<file path="config.mk">
export PLATFORM = asap7
export DESIGN_NAME = sr_level_driver_flat
export DESIGN_NICKNAME = d
export VERILOG_FILES = /design/src/rtl/sr_level_driver_if.sv /design/src/rtl/sr_level_driver.sv /design/src/flat_wrapper.sv
export SDC_FILE = /design/constraint.sdc
export NUM_CORES = 1
export LEC_CHECK = 0
export ABC_AREA = 1
export BUFFER_PORTS_ARGS = -buffer_cell BUFx3_ASAP7_75t_R
export CORE_MARGIN = 1.5
export CORE_UTILIZATION = 45
export CORNER = TC
export DETAILED_ROUTE_END_ITERATION = 12
export GPL_TIMING_DRIVEN = 0
export PLACE_DENSITY = 0.66
export SLEW_MARGIN = 20
export SYNTH_ARGS = -nofsm -noshare
export SYNTH_HDL_FRONTEND = slang
export SYNTH_SLANG_ARGS = --single-unit
</file>
<file path="constraint.sdc">
# times in ps, capacitances in fF
create_clock -name clk -period 510 [get_ports clk]
set_input_delay 51 -clock clk [delete_from_list [all_inputs] [get_ports clk]]
set_output_delay 51 -clock clk [all_outputs]
set_load 3 [all_outputs]
</file>
<file path="src/rtl/sr_level_driver_if.sv">
// Command/feedback bundle between a level-command source and sr_level_driver.
// master = command source side, slave = sr_level_driver side.
interface sr_level_driver_if #(
    parameter int unsigned CNT_W = 8
) ();
    logic             cmd_valid;
    logic             cmd_level;
    logic             cmd_ready;
    logic             q_fb;
    logic             err_clr;
    logic             S;
    logic             R;
    logic             busy;
    logic             err;
    logic [CNT_W-1:0] pulse_cnt;

    modport master (
        output cmd_valid, cmd_level, q_fb, err_clr,
        input  cmd_ready, S, R, busy, err, pulse_cnt
    );

    modport slave (
        input  cmd_valid, cmd_level, q_fb, err_clr,
        output cmd_ready, S, R, busy, err, pulse_cnt
    );
endinterface

</file>
<file path="src/rtl/sr_level_driver.sv">
// Turns absolute Q-level commands into single S/R toggle pulses for a T-style SR flop,
// buffering commands in a small FIFO and verifying the fed-back Q after each pulse.
module sr_level_driver #(
    parameter int unsigned DEPTH = 4,
    parameter int unsigned CNT_W = 8
) (
    input  logic             clk,
    input  logic             rst,
    sr_level_driver_if.slave bus
);
    localparam int unsigned    PTR_W    = $clog2(DEPTH);
    localparam logic [PTR_W:0] FULL_CNT = (PTR_W + 1)'(DEPTH);

    localparam logic [1:0] ST_IDLE   = 2'd0;
    localparam logic [1:0] ST_CMP    = 2'd1;
    localparam logic [1:0] ST_PULSE  = 2'd2;
    localparam logic [1:0] ST_VERIFY = 2'd3;

    logic [DEPTH-1:0] r_mem;
    logic [PTR_W-1:0] r_wptr;
    logic [PTR_W-1:0] r_rptr;
    logic [PTR_W:0]   r_count;
    logic [1:0]       r_state;
    logic             r_tgt;
    logic             r_s;
    logic             r_r;
    logic             r_err;
    logic [CNT_W-1:0] r_pulse_cnt;

    logic [1:0] w_state_nxt;
    logic       w_full;
    logic       w_empty;
    logic       w_push;
    logic       w_pop;
    logic       w_mismatch;

    assign w_full     = (r_count == FULL_CNT);
    assign w_empty    = (r_count == '0);
    assign w_push     = bus.cmd_valid && !w_full;
    // Pop decision uses only registered state, so a fresh push is seen one cycle later.
    assign w_pop      = (r_state == ST_IDLE) && !w_empty;
    assign w_mismatch = (bus.q_fb != r_tgt);

    always_ff @(posedge clk) begin
        if (w_push) begin
            r_mem[r_wptr] <= bus.cmd_level;
        end
    end

    always_ff @(posedge clk or posedge rst) begin
        if (rst) begin
            r_wptr  <= '0;
            r_rptr  <= '0;
            r_count <= '0;
        end else begin
            if (w_push) begin
                r_wptr <= r_wptr + PTR_W'(1);
            end
            if (w_pop) begin
                r_rptr <= r_rptr + PTR_W'(1);
            end
            case ({w_push, w_pop})
                2'b10:   r_count <= r_count + (PTR_W + 1)'(1);
                2'b01:   r_count <= r_count - (PTR_W + 1)'(1);
                default: r_count <= r_count;
            endcase
        end
    end

    always_comb begin
        w_state_nxt = r_state;
        case (r_state)
            ST_IDLE:   w_state_nxt = w_empty ? ST_IDLE : ST_CMP;
            ST_CMP:    w_state_nxt = w_mismatch ? ST_PULSE : ST_IDLE;
            ST_PULSE:  w_state_nxt = ST_VERIFY;
            ST_VERIFY: w_state_nxt = ST_IDLE;
            default:   w_state_nxt = ST_IDLE;
        endcase
    end

    always_ff @(posedge clk or posedge rst) begin
        if (rst) begin
            r_state     <= ST_IDLE;
            r_tgt       <= 1'b0;
            r_s         <= 1'b0;
            r_r         <= 1'b0;
            r_err       <= 1'b0;
            r_pulse_cnt <= '0;
        end else begin
            r_state <= w_state_nxt;
            if (w_pop) begin
                r_tgt <= r_mem[r_rptr];
            end
            // S/R are complementary when issued, so hold is never commanded.
            r_s <= 1'b0;
            r_r <= 1'b0;
            if (r_state == ST_CMP && w_mismatch) begin
                r_s         <= r_tgt;
                r_r         <= !r_tgt;
                r_pulse_cnt <= r_pulse_cnt + CNT_W'(1);
            end
            if (r_state == ST_VERIFY && w_mismatch) begin
                r_err <= 1'b1;
            end else if (bus.err_clr) begin
                r_err <= 1'b0;
            end
        end
    end

    assign bus.cmd_ready = !w_full;
    assign bus.S         = r_s;
    assign bus.R         = r_r;
    assign bus.busy      = (r_state != ST_IDLE) || !w_empty;
    assign bus.err       = r_err;
    assign bus.pulse_cnt = r_pulse_cnt;
endmodule

</file>
<file path="src/flat_wrapper.sv">
// flat-port wrapper written by rule: the top's interface ports become plain ports
module sr_level_driver_flat 
#(
    parameter int unsigned DEPTH = 4,
    parameter int unsigned CNT_W = 8
)
  (clk, rst, bus_cmd_valid, bus_cmd_level, bus_q_fb, bus_err_clr, bus_cmd_ready, bus_S, bus_R, bus_busy, bus_err, bus_pulse_cnt);
  sr_level_driver_if #(.CNT_W(CNT_W)) bus_i ();
  input  logic clk;
  input  logic rst;
  input wire logic [$bits(bus_i.cmd_valid)-1:0] bus_cmd_valid;
  input wire logic [$bits(bus_i.cmd_level)-1:0] bus_cmd_level;
  input wire logic [$bits(bus_i.q_fb)-1:0] bus_q_fb;
  input wire logic [$bits(bus_i.err_clr)-1:0] bus_err_clr;
  output wire logic [$bits(bus_i.cmd_ready)-1:0] bus_cmd_ready;
  output wire logic [$bits(bus_i.S)-1:0] bus_S;
  output wire logic [$bits(bus_i.R)-1:0] bus_R;
  output wire logic [$bits(bus_i.busy)-1:0] bus_busy;
  output wire logic [$bits(bus_i.err)-1:0] bus_err;
  output wire logic [$bits(bus_i.pulse_cnt)-1:0] bus_pulse_cnt;
  assign bus_i.cmd_valid = bus_cmd_valid;
  assign bus_i.cmd_level = bus_cmd_level;
  assign bus_i.q_fb = bus_q_fb;
  assign bus_i.err_clr = bus_err_clr;
  assign bus_cmd_ready = bus_i.cmd_ready;
  assign bus_S = bus_i.S;
  assign bus_R = bus_i.R;
  assign bus_busy = bus_i.busy;
  assign bus_err = bus_i.err;
  assign bus_pulse_cnt = bus_i.pulse_cnt;
  sr_level_driver #(.DEPTH(DEPTH), .CNT_W(CNT_W)) u_core (.clk(clk), .rst(rst), .bus(bus_i));
endmodule
</file>
* Word level (Yosys, flattened, before mapping)
Cells that the tools add are included.
** Storage, ports and cells
- Output and inout bits :: 13
- Input port bits :: 6
- Flip-flop bits (word level) :: 25
** Operators by class
- Muxes and demuxes :: 13
- $add $sub $neg :: 5
- Reductions and logical operators :: 14
- $lt $le $gt $ge :: 3
- Eq/ne operators :: 7
** Operator list (count)
- $add 8x1->8 const B :: 1
- $pmux 2 s4 :: 1
- $mux 1 :: 7
- $eq 2x2->1 const B :: 3
- $lt 2x3->1 const B :: 2
- $pmux 3 s2 :: 1
- $reduce_bool 2->1 :: 3
- $logic_and 1x1->1 :: 5
- $add 2x1->2 const B :: 2
- $bwmux 4 :: 1
- $eq 2x1->1 const B :: 2
- $add 3x1->3 const B :: 1
- $eq 3x3->1 const B :: 1
- $logic_not 1->1 :: 3
- $logic_not 3->1 :: 1
- $sub 3x1->3 const B :: 1
- $bmux 1 s2 :: 1
- $demux 1 s2 :: 1
- $ge 2x1->1 const B :: 1
- $logic_not 2->1 :: 1
- $mux 2 :: 1
- $logic_or 1x1->1 :: 1
- $ne 1x1->1 :: 1

* Depth between registers and ports, before layout
Gate-level depths: netlist of run 1.
- Depth after elaboration :: 5
- Mapped depth :: 8

* Worst setup path after synthesis of run 1
OpenSTA, ideal clock, no wires.
- Kind :: register to register
- Start point :: register u_core.r_count[0]
- End point :: register u_core.r_count[1]
- Arrival time :: 217.4 ps
- Setup slack :: 271.7 ps
- Buffers on the path :: 0
- Required time :: 489.1 ps
- Cell stages (with the launch flop) :: 8
- Period minus slack after synthesis :: 238.3 ps
- Cells stage by stage :: DFFASRHQNx1 -> NAND2x2 -> OAI21x1 -> INVx3 -> NAND2x2 -> NAND2x2 -> NOR2x1 -> NOR2x2
** Between the ends
- Longest elaborated chain between the ends :: 5
** RTL lines
- start: declaration :: line sr_level_driver.sv:22 : logic [PTR_W:0] r_count;
- start signal: assignment :: line sr_level_driver.sv:63 : 2'b10: r_count <= r_count + (PTR_W + 1)'(1);
- start signal: assignment :: line sr_level_driver.sv:64 : 2'b01: r_count <= r_count - (PTR_W + 1)'(1);
- start signal: assignment :: line sr_level_driver.sv:65 : default: r_count <= r_count;
- $eq 3x3->1 or $logic_not 3->1 (tied branches) :: line sr_level_driver.sv:37, sr_level_driver.sv:38
- $logic_not 1->1 (on tied branches) :: line sr_level_driver.sv:39, sr_level_driver.sv:41
- $logic_and 1x1->1 (on tied branches) :: line sr_level_driver.sv:39, sr_level_driver.sv:41
- $eq 2x1->1 or $eq 2x2->1 (tied branches) :: line sr_level_driver.sv:62 : case ({w_push, w_pop})
- $pmux 3 s2 or $reduce_bool 2->1 (tied branches)
Parallel ways exist; a longest one is shown, timed or not.
A chain may end at the register's enable or synchronous reset.

* Final worst setup path of run 1
- Start point :: register u_core.r_count[2]
- End point :: output port bus_busy
** Between the ends
- Longest elaborated chain between the ends :: 3
** RTL lines
- $logic_not 3->1 :: line sr_level_driver.sv:38 : assign w_empty = (r_count == '0);
- $logic_not 1->1 :: line sr_level_driver.sv:113 : assign bus.busy = (r_state != ST_IDLE) || !w_empty;
- $logic_or 1x1->1 :: line sr_level_driver.sv:113
- end: declaration :: line flat_wrapper.sv:18 : output wire logic [$bits(bus_i.busy)-1:0] bus_busy;
No other way between the ends.

==> results of run 1 <==
-- Yosys cell counts, types with 2 or more instances --
master	count
INVx1	28
NAND2x2	4
NOR2x1	14
DFFHQNx1	4
NAND2x1	15
AND2x2	3
OR4x2	3
AOI21x1	8
XOR2x2	8
AND3x1	4
OR3x1	2
DFFASRHQNx1	21
AO21x1	10
OAI21x1	11
-- cell usage in the layout (no fill, tap or decap), types with 2 or more instances in the layout --
| cell type | netlist | final |
|---|---|---|
| OR3x1 | 2 | 2 |
| NAND2x2 | 4 | 4 |
| XOR2x2 | 8 | 8 |
| NAND2x1 | 15 | 15 |
| BUFx3 | 1 | 19 |
| TIEHIx1 | 1 | 21 |
| BUFx2 | 0 | 4 |
| NOR2x1 | 14 | 14 |
| AND2x2 | 3 | 3 |
| OR4x2 | 3 | 3 |
| DFFHQNx1 | 4 | 4 |
| OAI21x1 | 11 | 11 |
| AND3x1 | 4 | 4 |
| INVx1 | 28 | 28 |
| DFFASRHQNx1 | 21 | 21 |
| AOI21x1 | 8 | 8 |
| AO21x1 | 10 | 10 |
-- worst max-delay path, stage by stage, from the launching register on --
cell         delay, ps
DFFASRHQNx1         80
INVx1               27
OR4x1               41
BUFx3               22
-- per-layer routing --
metal	up-vias	routed length, µm	track usage
M1	524	-	-
M2	672	122	0.0855
M7	-	0	0
M6	0	0	0
M4	12	13	0.0108
M5	0	9	0.0129
M3	31	154	0.0848
-- where the power goes --
part	internal, mW	total [mW]	switching, mW	leakage [nW]
combinational	0.0868	0.197	0.110	11.1
clock	0.00804	0.0246	0.0165	0.273
sequential	0.0971	0.124	0.0266	4.46
total	0.192	0.345	0.153	15.9
-- kinds of logic after synthesis --
logic type / count (synthesis) / synth area share
and+or+nand+nor: 50 / 0.239
buffers and inverters: 32 / 0.0783
AOI/OAI and AO/OA: 31 / 0.161
DFF: 25 / 0.442
xor gates and xnor gates: 10 / 0.0783
other: 1 / 0.00212
-- cell type report --
class                      count  area [µm²]
buffer                         2       0.233
clock buffer                   4       0.292
fill                         236        18.9
inverter                      30        1.39
multi-input combinational     91        9.87
sequential                    25        9.13
tap                           48        1.40
tie                           21       0.919
timing repair buffer          18        1.57
-- registers in the layout, indices dropped and copies added, names as in the netlist --
| name | cells |
|---|---|
| u_core.bus.R | 1 |
| u_core.bus.S | 1 |
| u_core.bus.err | 1 |
| u_core.bus.pulse_cnt | 8 |
| u_core.r_count | 3 |
| u_core.r_mem | 4 |
| u_core.r_rptr | 2 |
| u_core.r_state | 2 |
| u_core.r_tgt | 1 |
| u_core.r_wptr | 2 |
-- through the flow --
stage / util / total power, mW / instance area, µm² / hold WS, ps / std cells
6_report: 0.567 / 0.345 / 24.8 / 17.3 / 239
2_1_floorplan: - / 0.291 / 21.5 / 60.0 / 169
4_1_cts: 0.567 / 0.348 / 24.8 / 15.8 / 239
3_5_place_dp: 0.560 / 0.324 / 24.5 / 63.2 / 235
3_3_place_gp: 0.560 / 0.322 / 24.5 / 62.2 / 235
5_1_grt: 0.567 / 0.360 / 24.8 / 15.1 / 239
-- path summary, 6_finish.rpt --
kind	startpoint	endpoint	slack, ps	depth (start not counted)
min in group asynchronous	rst	u_core.r_wptr[1]	39	2
worst max register to register	u_core.r_count[1]	u_core.r_mem[1]	250	6
worst min register to register	u_core.bus.pulse_cnt[1]	u_core.bus.pulse_cnt[1]	61	1
max in group asynchronous	rst	u_core.r_state[0]	438	2
worst max-delay path	u_core.r_count[2]	bus_busy	240	3
worst min-delay path	bus_err_clr	u_core.bus.err	17	3
==> impl_metrics.csv, run 1 <==
group,metric,value,unit
placement,gp_congestion,0.488,
floorplan,die_h,9.78,µm
clock_network,clock_path_buffers,2,
timing,rsz0062_at_grt,"false",
placement,dp_hpwl,244,µm
detailed_routing,ant_nets,0,
power_and_ir_drop,irDropWorstVdd,0.00233,V
detailed_routing,dr.pass1.iters,2,
yosys,synth.avg_cell_area,0.139,µm²
floorplan,dieArea,95.6,µm²
floorplan,core,43.7,µm²
yosys,synthFlopType,"DFFASRHQNx1",
clock_network,cts-hold-fix-buffers,0,
yosys,ys_types,28,
grt,grt_max_degree,22,
finish,antenna_cells,0,
floorplan,initial_core_util,0.472,
detailed_routing,via_per_inst,5.18,
critical_path,worstPathRequired,459,ps
yosys,async_flop_share,0.840,
timing,final.min_clock_period,270,ps
hold_path,hp-class,"in -> reg",
timing,post-route-period-util,0.530,
clock_network,cts_root_buffer,"BUFx2",
job,maxCapViolCount,0,
detailed_routing,wl_per_cell,1.26,µm
timing,tightest_slew,182,ps
floorplan,die_x,9.78,µm
finish,area_growth,20.0,%
detailed_routing,drcViolationCount,0,
timing,drv_slew,0,
grt,grt_usage,0.0402,
critical_path,startpoint_type,"flop",
clock_network,clk_latency,49,ps
critical_path,path_max_fanout,4,
timing,setup_viol,0,
yosys,synth_top_cell_area_share,0.385,
yosys,yosys.area.top_type,"DFFASRHQNx1",
detailed_routing,first_iter_violations,17,
clock_network,clkSlewWorstSetupHoldPaths,40,ps
critical_path,end_kind,"output port",
grt,grt_pass1_vias,1219,
timing,fin_skew,4.31,ps
critical_path,path_class,"reg -> out",
yosys,ys_warn_count,1,
grt,grt_pass1_wl,518,µm
detailed_routing,num_vias,1239,
clock_network,cts_max_level,1,
timing,fmax,3.70,GHz
status,status,"finished clean",
finish,layout.nets,198,
timing,setup_tns,0,ps
clock_network,cts_resized,0,
timing,slew_headroom,0.431,
floorplan,rows,24,
timing,hold_viol,0,
grt,grt_remaining_overflow,0,
finish,drive_above_1_share,0.246,
floorplan,pin_count,19,
detailed_routing,routed_wl,300,µm
clock_network,cts_setup_buffers,0,
clock_network,cts.sinks,25,
clock_network,cts_tree,"done",
critical_path,worstPathArrival,219,ps
yosys,synthTopCellsByArea,"DFFASRHQNx1 39%, NAND2x1 6.4%, OAI21x1 6.2%, XOR2x2 6.2%, INVx1 5.9%",
timing,fin_ws,240,ps
yosys,yosysSeqAreaShare,0.442,
placement,io_buffers,18,
yosys,netlist_area,20.7,µm²
placement,preCtsSetupSlack,254,ps
clock_network,cts_buffers,3,
power_and_ir_drop,powerDensity,13900,nW/µm²
yosys,ys_seq_elements,25,
power_and_ir_drop,p_leak,15.9,nW
yosys,synthCells,149,
(Power assumes the default switching activity.)
==> run 2, diff against run 1 <==
--- a/config.mk
+++ b/config.mk
@@ -5,14 +5,14 @@
 export SDC_FILE = /design/constraint.sdc
 export NUM_CORES = 1
 export LEC_CHECK = 0
-export ABC_AREA = 1
+export ABC_AREA = 0
 export BUFFER_PORTS_ARGS = -buffer_cell BUFx3_ASAP7_75t_R
 export CORE_MARGIN = 1.5
 export CORE_UTILIZATION = 45
 export CORNER = TC
 export DETAILED_ROUTE_END_ITERATION = 12
 export GPL_TIMING_DRIVEN = 0
-export PLACE_DENSITY = 0.66
+export PLACE_DENSITY = 0.69
 export SLEW_MARGIN = 20
 export SYNTH_ARGS = -nofsm -noshare
 export SYNTH_HDL_FRONTEND = slang
==> constraint.sdc (replaced) <==
# times in ps, capacitances in fF
create_clock -name clk -period 240 [get_ports clk]
set_input_delay 24 -clock clk [delete_from_list [all_inputs] [get_ports clk]]
set_output_delay 24 -clock clk [all_outputs]
set_load 3 [all_outputs]
==> impl_metrics.csv, run 2 <==
group,metric,value,unit
yosys,synthCells,126,
critical_path,path_class,"reg -> reg",
yosys,async_flop_share,0.840,
power_and_ir_drop,irDropWorstVdd,0.00838,V
clock_network,clock_path_buffers,2,
clock_network,cts.sinks,25,
finish,antenna_cells,0,
floorplan,die_h,9.35,µm
timing,final.min_clock_period,261,ps
floorplan,pin_count,19,
placement,dp_hpwl,209,µm
clock_network,cts_buffers,3,
finish,largest_reg_flops,8,
clock_network,clk_latency,50,ps
floorplan,core,39.2,µm²
timing,post-route-period-util,1.09,
yosys,yosys.cell_count.top_type,"INVx1",
critical_path,path_max_fanout,5,
yosys,yosysSeqAreaShare,0.503,
job,maxCapViolCount,0,
timing,slew_headroom,0.433,
yosys,ys_types,21,
grt,grt_remaining_overflow,0,
timing,setup_viol,5,
grt,grt_usage,0.0439,
yosys,netlist_area,18.2,µm²
timing,hold_viol,0,
placement,preCtsSetupSlack,-26.5,ps
grt,grt_pass1_vias,1165,
yosys,synthFlopType,"DFFASRHQNx1",
timing,rsz0062_at_grt,"true",
floorplan,initial_core_util,0.463,
grt,grt_max_degree,22,
timing,setup_tns,-60.3,ps
floorplan,die_x,9.35,µm
timing,drv_slew,0,
finish,drive_above_1_share,0.357,
finish,multi_input_area,7.70,µm²
finish,utilization,0.609,
grt,grt_pass1_wl,504,µm
finish,final.fill_count,223,
finish,layout.nets,189,
yosys,synth_common_cells,"25 x INVx1, 21 x DFFASRHQNx1, 9 x OAI21x1",
detailed_routing,drcViolationCount,0,
power_and_ir_drop,powerDensity,31200,nW/µm²
detailed_routing,ant_nets,0,
detailed_routing,wl_m4,17,µm
detailed_routing,routed_wl,295,µm
status,status,"finished, violations left",
power_and_ir_drop,p_leak,16.4,nW
detailed_routing,wl_m3,150,µm
timing,fin_ws,-21.5,ps
detailed_routing,dr.pass1.iters,2,
clock_network,cts_root_buffer,"BUFx2",
critical_path,startpoint_type,"flop",
yosys,ys_seq_elements,25,
yosys,yosys.area.top_type,"DFFASRHQNx1",
finish,area_growth,31.6,%
timing,hold-worst-slack,2.49,ps
timing,fmax,3.82,GHz
detailed_routing,first_iter_violations,17,
hold_path,hp-class,"in -> reg",
status,violations,"setup timing",
clock_network,cts_tree,"done",
finish,layout_commonest_cell,"BUFx3",
yosys,synthTopCellsByArea,"DFFASRHQNx1 44%, DFFHQNx1 6.4%, XNOR2x2 6.2%, INVx1 6.0%, OAI21x1 5.8%",
floorplan,dieArea,87.4,µm²
placement,gp_congestion,0.484,
clock_network,cts_max_level,1,
finish,layout_common_cells,"30 x BUFx3, 25 x INVx1, 21 x DFFASRHQNx1, 21 x TIEHIx1, 9 x OAI21x1",
yosys,ys_warn_count,1,
critical_path,worstPathArrival,294,ps
detailed_routing,via_per_inst,5.37,
critical_path,end_kind,"flop",
timing,tightest_slew,181,ps
finish,seqCellArea,9.13,µm²
clock_network,clkSlewWorstSetupHoldPaths,41,ps
yosys,synth.avg_cell_area,0.144,µm²
detailed_routing,wl_per_cell,1.29,µm
timing,fin_skew,4.44,ps
floorplan,rows,23,
detailed_routing,num_vias,1224,
detailed_routing,m2_length,114,µm
critical_path,worstPathRequired,272,ps
placement,io_buffers,18,
yosys,synth_top_cell_area_share,0.439,
## run 2: changes by cell type after synthesis, sizes merged, moves of 3 or more
cell,change
AO21,-3
AOI21,-8
BUF,+3
INV,-5
NAND2,-13
NOR2,-12
OA211,+4
OR3,+6
XNOR2,+8
XOR2,-7
## run 2: final cells by class
type | instances | share of cell area
tie | 21 | 0.0384
buffer | 4 | 0.0165
inverter | 25 | 0.0458
tap | 46 | 0.0561
sequential | 25 | 0.382
multi-input combinational | 70 | 0.322
clock buffer | 4 | 0.0122
timing repair buffer | 33 | 0.127
## run 2: logic make-up (layout without fill, tap and decap cells)
kind of cell,after synthesis,after routing,share of synthesized area
other,1,21,0.00241
AOI/OAI and AO/OA,23,23,0.134
buffers and inverters,30,66,0.0803
DFF,25,25,0.503
xor gates and xnor gates,11,11,0.0988
and+or+nand+nor,36,36,0.182
## run 2: report_power, final
| part | switching (mW) | leakage (nW) | internal, mW |
|---|---|---|---|
| registers | 0.0507 | 4.56 | 0.216 |
| clock network | 0.0359 | 0.273 | 0.0171 |
| logic | 0.194 | 11.6 | 0.232 |
## run 2: worst paths after layout
check / from / end / slack (ps) / cells past startpoint
max in group asynchronous: rst / u_core.r_count[1] / 197 / 2
hold reg to reg: u_core.bus.err / u_core.bus.err / 54 / 1
min in group asynchronous: rst / u_core.bus.pulse_cnt[3] / 11 / 2
setup / recovery: u_core.r_tgt / u_core.bus.pulse_cnt[7] / -21 / 4
setup reg to reg: u_core.r_tgt / u_core.bus.pulse_cnt[7] / -21 / 4
hold / removal: bus_cmd_level / u_core.r_mem[3] / 2 / 3
## run 2: per-layer routing
layer | vias to the layer above | GRT usage | share of wire
M7 | - | 0 | 0
M6 | 0 | 0 | 0
M5 | 0 | 0.0217 | 0.041
M4 | 15 | 0.0140 | 0.058
M3 | 52 | 0.0870 | 0.51
M2 | 666 | 0.0919 | 0.39
M1 | 491 | - | -
## run 2: timing repair
action                                  in CTS  in global routing
resized for setup                            9                  3
pin swaps                                    3                  4
hold buffers                                 2                  0
endpoints found under the hold margin        1                  0
setup buffers                                9                  4
endpoints found under the setup margin       6                  9
## run 2: worst max-delay path, cell delays in order, from the launching register on
cell	delay [ps]
DFFASRHQNx1	76
XOR2x2	34
OR5x1	61
OR5x1	57
XNOR2x1	15
## run 2: per-stage QoR
step	area, µm²	instances	power [mW]
finish	23.9	228	0.746
global route	23.9	228	0.775
CTS	23.6	225	0.737
detailed placement	21.9	210	0.632
global placement	21.9	210	0.627
floorplan	19.0	146	0.559
==> run 3, diff against run 2 <==
--- a/config.mk
+++ b/config.mk
@@ -12,7 +12,7 @@
 export CORNER = TC
 export DETAILED_ROUTE_END_ITERATION = 12
 export GPL_TIMING_DRIVEN = 0
-export PLACE_DENSITY = 0.69
+export PLACE_DENSITY = 0.66
 export SLEW_MARGIN = 20
 export SYNTH_ARGS = -nofsm -noshare
 export SYNTH_HDL_FRONTEND = slang
==> constraint.sdc (replaced) <==
# times in ps, capacitances in fF
create_clock -name clk -period 260 [get_ports clk]
set_input_delay 26 -clock clk [delete_from_list [all_inputs] [get_ports clk]]
set_output_delay 26 -clock clk [all_outputs]
set_load 3 [all_outputs]
==> impl_metrics.csv, run 3 (same netlist as run 2, synthesis figures left out) <==
group,metric,value,unit
status,status,"finished clean",
floorplan,core,39.2,µm²
grt,grt_max_degree,22,
floorplan,initial_core_util,0.463,
placement,gp_congestion,0.481,
timing,hold_viol,0,
critical_path,worstPathRequired,298,ps
critical_path,worst_path_most_repeated_cell,"OR5x1",
timing,slew_headroom,0.442,
critical_path,crit_end,"u_core.bus.pulse_cnt[7]",
clock_network,clock_path_buffers,2,
clock_network,clk_latency,50,ps
detailed_routing,routed_wl,280,µm
floorplan,die_h,9.35,µm
floorplan,dieArea,87.4,µm²
finish,drive_above_1_share,0.344,
detailed_routing,num_vias,1196,
detailed_routing,dr.pass1.iters,2,
detailed_routing,wl_per_cell,1.24,µm
grt,grt_remaining_overflow,0,
finish,largest_reg_flops,8,
detailed_routing,drcViolationCount,0,
clock_network,cts.sinks,25,
grt,grt_pass1_vias,1113,
critical_path,r2r-start,"u_core.r_tgt",
grt,grt_pass1_wl,477,µm
critical_path,worstPathCellList,"XOR2x2, OR5x1, OR5x1, XNOR2x1",
critical_path,slowest_delay,72,ps
timing,tightest_slew,179,ps
timing,final.min_clock_period,252,ps
critical_path,startpoint_type,"flop",
power_and_ir_drop,p_leak,16.1,nW
finish,area_growth,30.0,%
placement,io_buffers,18,
job,maxCapViolCount,0,
hold_path,hp-class,"in -> reg",
clock_network,cts_root_buffer,"BUFx2",
detailed_routing,ant_nets,0,
clock_network,clkSlewWorstSetupHoldPaths,44,ps
timing,fin_ws,7.74,ps
detailed_routing,via_per_inst,5.29,
power_and_ir_drop,irDropWorstVdd,0.00724,V
critical_path,rrSetupSlack,8,ps
floorplan,die_x,9.35,µm
finish,layout_commonest_cell,"BUFx3",
critical_path,path_max_fanout,5,
finish,antenna_cells,0,
critical_path,worstPathArrival,290,ps
floorplan,rows,23,
clock_network,cts_tree,"done",
timing,fin_skew,4.26,ps
timing,setup_viol,0,
placement,dp_hpwl,209,µm
clock_network,cts_buffers,3,
detailed_routing,first_iter_violations,41,
critical_path,path_class,"reg -> reg",
placement,preCtsSetupSlack,-7.38,ps
timing,drv_slew,0,
power_and_ir_drop,power.total,0.683,mW
clock_network,cts_max_level,1,
timing,post-route-period-util,0.970,
critical_path,r2r-end,"u_core.bus.pulse_cnt[7]",
power_and_ir_drop,powerDensity,28900,nW/µm²
critical_path,ff2ff_path_depth,4,
floorplan,pin_count,19,
finish,layout.nets,187,
critical_path,end_kind,"flop",
critical_path,crit_slowest_cell,"DFFASRHQNx1",
grt,grt_usage,0.0410,
finish,layout_common_cells,"30 x BUFx3, 25 x INVx1, 21 x DFFASRHQNx1, 21 x TIEHIx1, 9 x OAI21x1",
timing,fmax,3.96,GHz
critical_path,critical_path.startpoint,"u_core.r_tgt",
-- run 3: worst min-delay path by stage --
stage                        from               to  slack (ps)  cells past startpoint
floorplan             bus_err_clr   u_core.bus.err          23                      1
global placement      bus_err_clr   u_core.bus.err          37                      2
detailed placement    bus_err_clr   u_core.bus.err          38                      2
CTS                 bus_cmd_level  u_core.r_mem[3]           3                      3
global route        bus_cmd_level  u_core.r_mem[0]           2                      3
finish              bus_cmd_level  u_core.r_mem[2]           4                      3
-- run 3: what timing repair did --
action | CTS | global route
setup endpoints to repair | 3 | 3
hold buffers | 2 | 0
endpoints found under the hold margin | 1 | 0
gates resized for setup | 6 | 0
setup buffers | 4 | 6
pin swaps | 0 | 4
-- run 3: cell type report --
cell class / instances / area, µm²
Buffer: 5 / 0.467
Clock buffer: 4 / 0.423
Fill cell: 224 / 15.6
Inverter: 25 / 1.09
Multi-Input combinational cell: 70 / 7.64
Sequential cell: 25 / 9.13
Tap cell: 46 / 1.34
Tie cell: 21 / 0.919
Timing Repair Buffer: 30 / 2.60
-- run 3: critical path, delay by kind of cell, from the launching register on --
family	cells	cell delay, ps
XOR/XNOR	2	49
flip-flops	1	72
AND/OR/NAND/NOR	2	118
-- run 3: layer usage --
layer | GRT usage | vias to the layer above | wire [µm]
M1 | - | 487 | -
M2 | 0.0906 | 656 | 112
M3 | 0.0788 | 37 | 140
M4 | 0.0140 | 16 | 15
M5 | 0.0169 | 0 | 12
M6 | 0 | 0 | 0
M7 | 0 | - | 0
-- run 3: metrics by stage --
stage          hold WS [ps]  cell area (µm²)  TNS [ps]  instances   util
2_1_floorplan          22.6             19.0         0        146      -
3_3_place_gp           37.5             21.9     -5.25        210  0.559
3_5_place_dp           37.8             21.9     -7.38        210  0.559
4_1_cts                3.02             23.1         0        220  0.588
5_1_grt                1.54             23.6    -0.442        226  0.602
6_report               3.88             23.6         0        226  0.602
-- run 3: report_power, final --
| group | internal, mW | switching [mW] |
|---|---|---|
| clock | 0.0281 | 0.0351 |
| sequential | 0.199 | 0.0421 |
| combinational | 0.202 | 0.176 |
